===== src/rtl/counter_ctrl.sv =====
// Run/pause/stop controller for an external up-counter: clears it, enables it up to a
// terminal count, then either stops (one-shot) or reloads (auto-reload), counting periods.
module counter_ctrl #(
   parameter int WIDTH = 8
) (
   input  logic             clk,
   input  logic             reset,
   input  logic             start,
   input  logic             stop,
   input  logic             oneshot,
   input  logic [WIDTH-1:0] period,
   input  logic [WIDTH-1:0] count_in,
   output logic             cnt_enable,
   output logic             cnt_clear,
   output logic             done,
   output logic             busy,
   output logic             err,
   output logic [7:0]       periods,
   output logic [1:0]       state
);

   typedef enum logic [1:0] {
      S_IDLE  = 2'd0,
      S_CLEAR = 2'd1,
      S_RUN   = 2'd2,
      S_PAUSE = 2'd3
   } state_t;

   state_t           state_q;
   logic [WIDTH-1:0] period_q;
   logic             mode_q;
   logic [7:0]       periods_q;
   logic             terminal;

   // A count beyond period_q is deliberately non-terminal; the controller never recovers it.
   assign terminal = (state_q == S_RUN) && (count_in == period_q);

   // NOTE: sequential state uses non-blocking assignments so every register samples
   // pre-edge values; blocking here would create order-dependent simulation races.
   always_ff @(posedge clk or posedge reset) begin
      if (reset) begin
         state_q   <= S_IDLE;
         period_q  <= '0;
         mode_q    <= 1'b0;
         periods_q <= '0;
      end else begin
         case (state_q)
            S_IDLE: begin
               if (start && !stop && (period != '0)) begin
                  period_q  <= period;
                  mode_q    <= oneshot;
                  periods_q <= '0;
                  state_q   <= S_CLEAR;
               end
            end
            S_CLEAR: state_q <= S_RUN;
            S_RUN: begin
               if (terminal) begin
                  periods_q <= periods_q + 8'd1;
                  if (mode_q)
                     state_q <= S_IDLE;
                  else if (stop)
                     state_q <= S_PAUSE;
               end else if (stop) begin
                  state_q <= S_PAUSE;
               end
            end
            S_PAUSE: begin
               if (stop)
                  state_q <= S_IDLE;
               else if (start)
                  state_q <= S_RUN;
            end
            default: state_q <= S_IDLE;
         endcase
      end
   end

   // NOTE: every output gets a default before the case so no path leaves one
   // unassigned, which would otherwise infer a latch.
   always_comb begin
      cnt_enable = 1'b0;
      cnt_clear  = 1'b0;
      done       = 1'b0;
      err        = 1'b0;
      case (state_q)
         S_IDLE:  err = !reset && start && !stop && (period == '0);
         S_CLEAR: cnt_clear = 1'b1;
         S_RUN: begin
            if (terminal) begin
               done      = 1'b1;
               cnt_clear = !mode_q;
            end else begin
               cnt_enable = !stop;
            end
         end
         default: ;
      endcase
   end

   assign busy    = (state_q != S_IDLE);
   assign periods = periods_q;
   assign state   = state_q;

endmodule


===== config.mk =====
export PLATFORM = ihp-sg13g2
export DESIGN_NAME = counter_ctrl
export DESIGN_NICKNAME = d
export VERILOG_FILES = /design/src/rtl/counter_ctrl.sv
export SDC_FILE = /design/constraint.sdc
export NUM_CORES = 1
export LEC_CHECK = 0
export ABC_AREA = 1
export BUFFER_PORTS_ARGS = -buffer_cell sg13g2_buf_2
export CAP_MARGIN = 10
export CORE_MARGIN = 25
export CORE_UTILIZATION = 45
export CTS_CLUSTER_DIAMETER = 100
export DETAILED_ROUTE_END_ITERATION = 7
export PLACE_DENSITY = 0.79
export SLEW_MARGIN = 20
export SYNTH_ARGS = -nofsm -noshare
export SYNTH_HDL_FRONTEND = slang
export SYNTH_SLANG_ARGS = --single-unit

===== constraint.sdc =====
create_clock -name clk -period 1.2 [get_ports clk]
set_input_delay 0.06 -clock clk [delete_from_list [all_inputs] [get_ports clk]]
set_output_delay 0.06 -clock clk [all_outputs]
set_load 0.05 [all_outputs]

==> impl_results.md, run 1 <==
- Relative slew slack: 0.909
- Remaining antenna violation count: 0
- Number of distinct standard cells referenced by the synthesized netlist: 21
- Path type of the worst min-delay path: in -> reg
- Syn_area_per_cell: ~14 um2
- Reg area: 940 um2
- Required @ worst endpoint: 1.14 ns
- Setup total negative slack: 0 ns
- Maximum number of pins on one net before global-route repair: 9
- Routed Metal4 length: 36 um
- Number of placement rows: 17
- Result of the run: completed
- # H-tree levels: 2
- Leading post-synthesis cells by instance count: 24 x inv_1, 24 x nand2_1, 19 x dfrbpq_1
- Number of filler instances in the final layout: 243
- Number of global-route vias before repair: 1069
- Setup-violating endpoint count in the final report: 0
- Arrival time reported for the critical path endpoint: roughly 1.1 ns
- Post-route fraction of the period consumed by the critical path: 0.955
- Number of buffers added by the clock tree synthesis step: 5
- Metal2 WL: 2.32 mm
- Routed wire per std cell: 21.5 um
- Global route overflow: 0
- Number of vias after detailed routing: about 1000
- Seq/Total Area, Yosys: 0.476
- Root buf cell: buf_2
- Synthesized Nets: 162
- Tot GR Track Use: 0.0443
- Die Outline Area: 13400 um2
- IO Count: 36
- Largest cells by area after synthesis: dfrbpq_1 48%, nand2_1 8.9%, o21ai_1 7.0%
- Via density per instance: 5.35
- Post-placement cell count: 181
- DRC Markers: 0
- Power Density: 914 nW/um2
- Worst setup SP type: register
- First-pass GRT wire length: 6.63 mm
- Count of warnings emitted by yosys: 1
- Clk slew on worst S/H paths: 0.07 ns
- Clock period minus worst slack: about 1.1 ns
- Actual slew at the worst max-slew pin: 0.227 ns
- Area of the mapped netlist: 1960 um2
- Area inside the core boundary: ~4200 um2
- Critical path capture point type: output pin
- Count of TritonRoute iterations in the first routing pass: 4
- Pins over their fanout limit: 0
- Diodes inserted: 0
- Port Buf Inserts: 35
- TritonCTS clock tree: built
- Portion of synthesized cell area occupied by the leading cell type: 0.476
- RSZ-0062 raised after global routing: yes
- Metal3 WL post-DR: around 1.8 mm
- Clock sink total: 19
- Hold Buf Count CTS: 0
- Fraction of layout instances using a drive strength above 1: 0.309
- Cells after synthesis: about 140
- Final weighted congestion in routability-driven placement: 0.482
- Skew-Pair Late Insertion Delay: ~0.19 ns
- CP max FO: 3
- # Max-Cap Violations: 0
- Post-synthesis register bit count: 19
- Total Wirelength: roughly 4.2 mm
- Combinational family with the most area after synthesis: simple AND/OR/NAND/NOR gates
- Number of antenna violations at the first check in global routing: 0
- Starting utilization of the core area: 0.466
- Top cell type by total area after synthesis: dfrbpq_1
- Worst hold-check slack: ~0.053 ns
- Fmax achieved: between 0.8 and 0.9 GHz
- Type of the worst setup path: reg -> out
- Area taken by multi-input logic gates: between 800 and 900 um2
- Fraction of the mapped netlist area in compound gates: 0.111
- Number of well taps: 0
- Slew Viols, Final: 0
- Leakage power of the design: between 100 and 150 nW
- Number of nets in the layout: 214
- Setup skew after layout: 0.0142 ns
- Post-synthesis mux area share: 0.00928
- Leading register cell type out of synthesis: dfrbpq_1
- Vertical die dimension: 116 um
- Final number of hold-violating endpoints: 0
- Post-synthesis share of cell area spent on and, or, nand and nor gates: 0.292
- Area growth from synthesis to layout: 26.6%
- DPL Wire Length: 3.42 mm
- Xor and xnor fraction of the mapped netlist area: 0.0297
- Final Cell Area: 2480 um2
- Maximum buffer depth of the clock tree: 2
- Horizontal die dimension: 116 um
- 1st-iter DRT viols: 51
- Cell area reported after detailed placement: 2330 um2
- Final cell count without fillers: 194
- Highest ir drop seen on vdd: approximately 11 mV
[cells in the final DEF, fill, tap and decap left out, types with 4 or more instances in the layout]
cell      instances
o21ai_1          15
dfrbpq_1         14
inv_1            24
nor2_1           11
buf_2            37
nand2_1          23
nand3_1           8
dfrbpq_2          5
nand3b_1          4
buf_1            13
a21oi_1           9
nand2b_1          5
nand2_2           5
[where the power goes]
group | internal, mW | switching [mW]
Clock | 0.104 | 0.144
Sequential | 1.15 | 0.100
Combinational | 0.297 | 0.467
[layer usage]
layer / vias to the layer above / share of wire / global-route usage
Metal5: - / 0 / 0
Metal4: 0 / 0.0086 / 0
Metal3: 8 / 0.44 / 0.0692
Metal2: 458 / 0.56 / 0.113
Metal1: 571 / - / -
[worst max-delay path, stage by stage (launching register included)]
cell and delay [ns]:
dfrbpq_2 0.21, inv_4 0.03, nand2_2 0.06, nor2_2 0.07, nand2_1 0.08, nor2_2 0.09
nand2_2 0.07, o21ai_1 0.13, buf_4 0.16
[layout make-up]
cell class	count	area share
Clock inverter	1	0.00220
Multi-Input combinational cell	95	0.360
Clock buffer	7	0.0242
Inverter	25	0.0579
Sequential cell	19	0.379
Timing Repair Buffer	47	0.177
[registers in the layout (all words and copies together) (netlist names)]
signal,count
mode_q,1
period_q,8
state,2
periods,8
[stage by stage]
stage	power (mW)	utilization	worst slack (ns)
global placement	1.96	0.555	0.122
detailed placement	1.98	0.555	0.107
floorplan	1.77	-	0.0295
finish	2.26	0.590	0.0543
CTS	2.23	0.576	0.0109
global route	2.39	0.590	-0.0287
[cells by family (layout without fill, tap and decap cells)]
kind of cell              after synthesis  count (layout)
DFF                                    19              19
muxes                                   1               1
AOI/OAI and AO/OA                      24              24
xor gates and xnor gates                4               4
buffers and inverters                  27              80
and+or+nand+nor                        66              66
[what timing repair did]
item	CTS	global route
resized for setup	4	8
gates cloned	0	0
setup buffers	1	4
pin swaps	0	3
endpoints found under the setup margin	3	4
[path summary, 6_finish.rpt]
kind,end,slack [ns],start,cells after the start
max in group asynchronous,periods[4],0.72,reset,3
worst max register to register,periods[2],0.07,state[0],11
worst min register to register,period_q[1],0.30,period_q[1],2
worst max-delay path,cnt_clear,0.05,state[0],8
worst min-delay path,period_q[1],0.05,period[1],3
min in group asynchronous,state[0],0.17,reset,2
(Power assumes the default switching activity.)
==> inputs of run 2 (changes only) <==
--- a/config.mk
+++ b/config.mk
@@ -10,7 +10,7 @@
 export CAP_MARGIN = 10
 export CORE_MARGIN = 25
 export CORE_UTILIZATION = 45
-export CTS_CLUSTER_DIAMETER = 100
+export CTS_CLUSTER_DIAMETER = 30
 export DETAILED_ROUTE_END_ITERATION = 7
 export PLACE_DENSITY = 0.79
 export SLEW_MARGIN = 20
==> constraint.sdc (replaced) <==
create_clock -name clk -period 1.15 [get_ports clk]
set_input_delay 0.0575 -clock clk [delete_from_list [all_inputs] [get_ports clk]]
set_output_delay 0.0575 -clock clk [all_outputs]
set_load 0.05 [all_outputs]
==> impl_results.md, run 2 (same netlist as run 1, synthesis figures left out) <==
- Setup WS pre-CTS: 0.0684 ns
- Count of TritonRoute iterations in the first routing pass: 3
- Relative slew slack: 0.910
- Global route overflow: 0
- Result of the run: completed
- Required @ worst endpoint: 1.09 ns
- Via density per instance: around 5.3
- Number of vias after detailed routing: just over 1000
- IO Count: 36
- Clock sink total: 19
- Minimum setup slack in the final design: 0.0454 ns
- Hold Buf Count CTS: 0
- Total Wirelength: 4.34 mm
- Most common cell after layout, fill and taps aside: buf_2
- Number of well taps: 0
- Number of buffers added by the clock tree synthesis step: 5
- Reg-to-reg startpoint: period_q[0]
- Type of the worst setup path: reg -> out
- Critical path capture point type: output pin
- Highest ir drop seen on vdd: 13.6 mV
- Worst path cell trace: xor2_1 > nor2_2 > nor2b_2 > nand2_2 > o21ai_1 > buf_4
- Final number of hold-violating endpoints: 0
- Arrival time reported for the critical path endpoint: 1.05 ns
- Tot GR Track Use: 0.0450
- Fraction of layout instances using a drive strength above 1: 0.355
- Critical path capture point: cnt_clear
- Starting utilization of the core area: 0.466
- Routed wire per std cell: ~22 um
- CP max FO: 3
- Number of placement rows: 17
- DPL Wire Length: 3.49 mm
- Worst setup SP type: register
- Maximum number of pins on one net before global-route repair: 9
- Metal2 WL: 2.60 mm
- Remaining antenna violation count: 0
- # Max-Cap Violations: 0
- Routed Metal4 length: between 40 and 50 um
- Slack of the worst reg-to-reg path: around 0.08 ns
- Top delay family on crit path: simple AND/OR/NAND/NOR gates
- 1st-iter DRT viols: 63
- Worst hold-check slack: 0.0436 ns
- Path type of the worst min-delay path: in -> reg
- Number of antenna violations at the first check in global routing: 0
- Number of nets in the layout: between 200 and 250
- Number of global-route vias before repair: 1064
- Skew-Pair Late Insertion Delay: 0.19 ns
- Final weighted congestion in routability-driven placement: roughly 0.5
- Power Density: ~940 nW/um2
- Post-placement cell count: 181
- Metal3 WL post-DR: ~1.7 mm
- Vertical die dimension: 116 um
- Max stage delay cell, worst path: dfrbpq_2
- Diodes inserted: 0
- Number of buffer and inverter instances along the worst setup path: 1
- Final cell count without fillers: 197
- Area inside the core boundary: around 4200 um2
- DRC Markers: 0
- Total power of the final layout: 2.41 mW
- Setup-violating endpoint count in the final report: 0
- Pins over their fanout limit: 0
- Fmax achieved: 0.905 GHz
- RSZ-0062 raised after global routing: yes
- Number of cells on the worst reg-to-reg path: 9
- Actual slew at the worst max-slew pin: between 0.2 and 0.25 ns
- Maximum buffer depth of the clock tree: 2
- Slew Viols, Final: 0
- Clock period minus worst slack: 1.10 ns
- Port Buf Inserts: 35
- Post-route fraction of the period consumed by the critical path: 0.961
- Clk slew on worst S/H paths: 0.06 ns
- Root buf cell: buf_2
- Reg-to-Reg End: periods[1]
- Launch point of the critical path: period_q[0]
- Horizontal die dimension: 116 um
- Number of cells on the critical path: 6
- First-pass GRT wire length: between 6 and 7 mm
- TritonCTS clock tree: built
- Cell area reported after detailed placement: 2350 um2
- # H-tree levels: 2
- Area growth from synthesis to layout: 31.0%
- Final Cell Area: 2560 um2
- Final core utilization: 0.611
- Setup total negative slack: 0 ns
- Leakage power of the design: 117 nW
- Die Outline Area: 13400 um2
- Critical path's largest stage delay: ~0.20 ns
- Commonest cells after routing, fill and taps aside: 40 x buf_2, 24 x inv_1, 20 x nand2_1
- Setup skew after layout: 0.00736 ns
[run 2: cell count changes in the layout (fill, tap and decap cells not counted), moves of 2 or more]
cell / delta
nand2_2: +3
dfrbpq_1: -2
buf_8: +3
nand2_1: -3
buf_4: -2
dfrbpq_2: +2
buf_2: +3
[run 2: worst min-delay path by stage]
| stage | cells after the start | start | slack [ns] | end |
|---|---|---|---|---|
| floorplan | 2 | stop | 0.17 | state[0] |
| global placement | 3 | period[3] | 0.25 | period_q[3] |
| detailed placement | 3 | period[4] | 0.25 | period_q[4] |
| CTS | 3 | period[4] | 0.04 | period_q[4] |
| global route | 3 | period[4] | 0.04 | period_q[4] |
| finish | 3 | period[4] | 0.04 | period_q[4] |
[run 2: cell type report]
| class | count | area (um2) |
|---|---|---|
| timing repair buffer | 50 | 499 |
| inverter | 25 | 147 |
| clock inverter | 1 | 5.44 |
| sequential | 19 | 943 |
| fill | 227 | 1630 |
| clock buffer | 7 | 59.9 |
| multi-input combinational | 95 | 907 |
[run 2: power breakdown]
| group | internal [mW] | switching, mW |
|---|---|---|
| registers | 1.21 | 0.118 |
| clock network | 0.108 | 0.148 |
| logic | 0.327 | 0.504 |
| total | 1.64 | 0.770 |
[run 2: metal layers]
layer,GRT usage,share of wire
Metal2,0.124,0.60
Metal3,0.0632,0.39
Metal4,0,0.011
Metal5,0,0
[run 2: tightest hold or removal path, delay by kind of cell]
family | cells | cell delay (ns)
buffers and inverters | 2 | 0.10
AOI/OAI and AO/OA | 1 | 0.06
[run 2: repair_timing]
item                       CTS  global route
pin swaps                    2             6
setup endpoints to repair    3             7
resized for setup           10            11
setup buffers                3             5
==> inputs of run 3 (changes only) <==
--- a/config.mk
+++ b/config.mk
@@ -5,14 +5,13 @@
 export SDC_FILE = /design/constraint.sdc
 export NUM_CORES = 1
 export LEC_CHECK = 0
-export ABC_AREA = 1
 export BUFFER_PORTS_ARGS = -buffer_cell sg13g2_buf_2
 export CAP_MARGIN = 10
 export CORE_MARGIN = 25
 export CORE_UTILIZATION = 45
 export CTS_CLUSTER_DIAMETER = 30
 export DETAILED_ROUTE_END_ITERATION = 7
-export PLACE_DENSITY = 0.79
+export PLACE_DENSITY = 0.8
 export SLEW_MARGIN = 20
 export SYNTH_ARGS = -nofsm -noshare
 export SYNTH_HDL_FRONTEND = slang
==> impl_results.md, run 3 <==
- Result of the run: complete, but fails checks
- Violated checks: negative setup slack
- Clock network power share: 0.107
- 1st-iter DRT viols: 117
- Syn_area_per_cell: ~18 um2
- Setup WS pre-CTS: roughly 0.0060 ns
- Number of distinct standard cells referenced by the synthesized netlist: 26
- Clock sink total: 19
- Most common cell after layout, fill and taps aside: buf_2
- # H-tree levels: 2
- Switching part of the total: 0.292
- Skew-Pair Late Insertion Delay: 0.20 ns
- Starting utilization of the core area: 0.490
- Combinational cell fraction of total power: 0.365
- Horizontal die dimension: 115 um
- Post-synthesis register bit count: 19
- Maximum buffer depth of the clock tree: 2
- CP max FO: 6
- Final weighted congestion in routability-driven placement: 0.467
- Highest ir drop seen on vdd: 11.1 mV
- Power Internal: 1.72 mW
- Arrival time reported for the critical path endpoint: 1.24 ns
- Power Density: roughly 960 nW/um2
- Post-route fraction of the period consumed by the critical path: 1.01
- Path type of the worst min-delay path: in -> reg
- Hold Buf Count CTS: 0
- Cells after synthesis: 105
- Area growth from synthesis to layout: 33.1%
- Seq/Total Area, Yosys: 0.489
- Remaining antenna violation count: 0
- DPL Wire Length: 3.39 mm
- Clk slew on worst S/H paths: 0.06 ns
- Number of placement rows: 16
- Area inside the core boundary: between 3000 and 4000 um2
- First-pass GRT wire length: 6.60 mm
- Leakage power of the design: 101 nW
- Tot GR Track Use: 0.0481
- Slew Viols, Final: 0
- Top cell type by total area after synthesis: dfrbpq_1
- Post-placement cell count: 145
- TritonCTS clock tree: built
- Number of antenna violations at the first check in global routing: 0
- Largest cells by area after synthesis: dfrbpq_1 49%, xnor2_1 8.4%, mux2_1 7.6%
- Pins over their fanout limit: 0
- Total power of the final layout: 2.43 mW
- Routed wire per std cell: 27.3 um
- Count of warnings emitted by yosys: 1
- Via density per instance: 5.75
- DRC Markers: 0
- Fraction of layout instances using a drive strength above 1: 0.431
- Number of buffers added by the clock tree synthesis step: 5
- Final number of hold-violating endpoints: 0
- Minimum setup slack in the final design: -0.00903 ns
- Clock period minus worst slack: 1.16 ns
- Relative slew slack: 0.894
- Setup skew after layout: 0.0161 ns
- Number of vias after detailed routing: about 960
- Commonest cells after routing, fill and taps aside: 41 x buf_2, 17 x buf_1, 11 x xnor2_1
- Synthesized Nets: between 100 and 150
- Die Outline Area: 13200 um2
- Most numerous cell in the Yosys netlist: dfrbpq_1
- Diodes inserted: 0
- Type of the worst setup path: reg -> reg
- Number of global-route vias before repair: 962
- Area of the mapped netlist: between 1500 and 2000 um2
- Vertical die dimension: 115 um
- Number of nets in the layout: 187
- Actual slew at the worst max-slew pin: 0.267 ns
- Sw power: 0.710 mW
- Total Wirelength: 4.55 mm
- Global route overflow: 0
- Sequential share of power: 0.528
- Maximum number of pins on one net before global-route repair: 9
- IO Count: 36
- Port Buf Inserts: 35
- Number of well taps: 0
- RSZ-0062 raised after global routing: yes
- Critical path capture point type: register
- Fmax achieved: ~0.86 GHz
- Final cell count without fillers: 167
- Portion of synthesized cell area occupied by the leading cell type: 0.489
- # Max-Cap Violations: 0
- Worst setup SP type: register
- Count of TritonRoute iterations in the first routing pass: 4
- Root buf cell: buf_2
- Leading post-synthesis cells by instance count: 19 x dfrbpq_1, 11 x xnor2_1, 10 x inv_1
- Setup-violating endpoint count in the final report: 3
- Required @ worst endpoint: 1.23 ns
- Leading register cell type out of synthesis: dfrbpq_1
-- run 3: changes by cell type in the layout (fill, tap and decap cells not counted), sizes merged, moves of 3 or more --
cell and change:
a21oi -7, and2 +3, buf +8, inv -15
mux2 +8, nand2 -20, nand2b -3, nand3 -5
nor2 -10, nor3 +4, nor4 +6, o21ai -10
xnor2 +8
-- run 3: cell families (layout without fill, tap and decap cells) --
kind of cell	after synthesis	after routing	share of synthesized area
AND/OR/NAND/NOR	42	42	0.226
flip-flops	19	19	0.489
buffers and inverters	14	76	0.0638
XOR/XNOR	11	11	0.0838
AO/OA/AOI/OAI	10	10	0.0514
multiplexers	9	9	0.0867
-- run 3: what timing repair did --
action	CTS	global route
resized for setup	10	7
setup endpoints to repair	4	10
setup buffers	12	2
pin swaps	3	6
-- run 3: layout make-up --
cell class / count / area [um2]
inverter: 10 / 56.2
fill: 198 / 1350
timing repair buffer: 58 / 564
clock buffer: 7 / 59.9
sequential: 19 / 947
clock inverter: 1 / 5.44
multi-input combinational: 72 / 904
-- run 3: final timing paths --
| kind | to | startpoint | depth (start not counted) | slack [ns] |
|---|---|---|---|---|
| setup reg to reg | periods[1] | period_q[2] | 7 | -0.009 |
| hold / removal | mode_q | oneshot | 3 | 0.03 |
| max in group asynchronous | period_q[5] | reset | 3 | 0.68 |
| hold reg to reg | periods[7] | periods[7] | 2 | 0.31 |
| setup / recovery | periods[1] | period_q[2] | 7 | -0.009 |
| min in group asynchronous | state[1] | reset | 2 | 0.17 |
-- run 3: critical path, cell delays in order (launching register included) --
cell and delay (ns):
dfrbpq_2 0.20, xnor2_1 0.09, nand4_1 0.12, buf_2 0.11, buf_4 0.10, nor4_1 0.22, xnor2_1 0.15, nor2_1 0.05
-- run 3: metrics by stage --
step / setup TNS, ns / instance area, um2 / util / hold WS, ns
floorplan: -0.577 / 1960 / - / 0.153
finish: -0.0160 / 2540 / 0.652 / 0.0253
CTS: 0 / 2480 / 0.638 / 0.0106
detailed placement: 0 / 2260 / 0.582 / 0.227
global placement: 0 / 2260 / 0.582 / 0.219
global route: -0.385 / 2540 / 0.652 / 0.000923
-- run 3: per-layer routing --
metal | up-vias | global-route usage | wire length (um) | part of all wire
Metal1 | 495 | - | - | -
Metal3 | 44 | 0.0633 | 1560 | 0.34
Metal4 | 0 | 0.00184 | 231 | 0.051
Metal5 | - | 0 | 0 | 0
Metal2 | 422 | 0.137 | 2760 | 0.61
-- run 3: power groups by stage --
stage	clock [mW]	sequential, mW	combinational (mW)
after floorplan	0	1.34	0.500
after global placement	0	1.28	0.694
after detailed placement	0	1.29	0.718
after CTS	0.269	1.28	0.856
after global routing	0.293	1.30	0.950
final	0.261	1.29	0.888
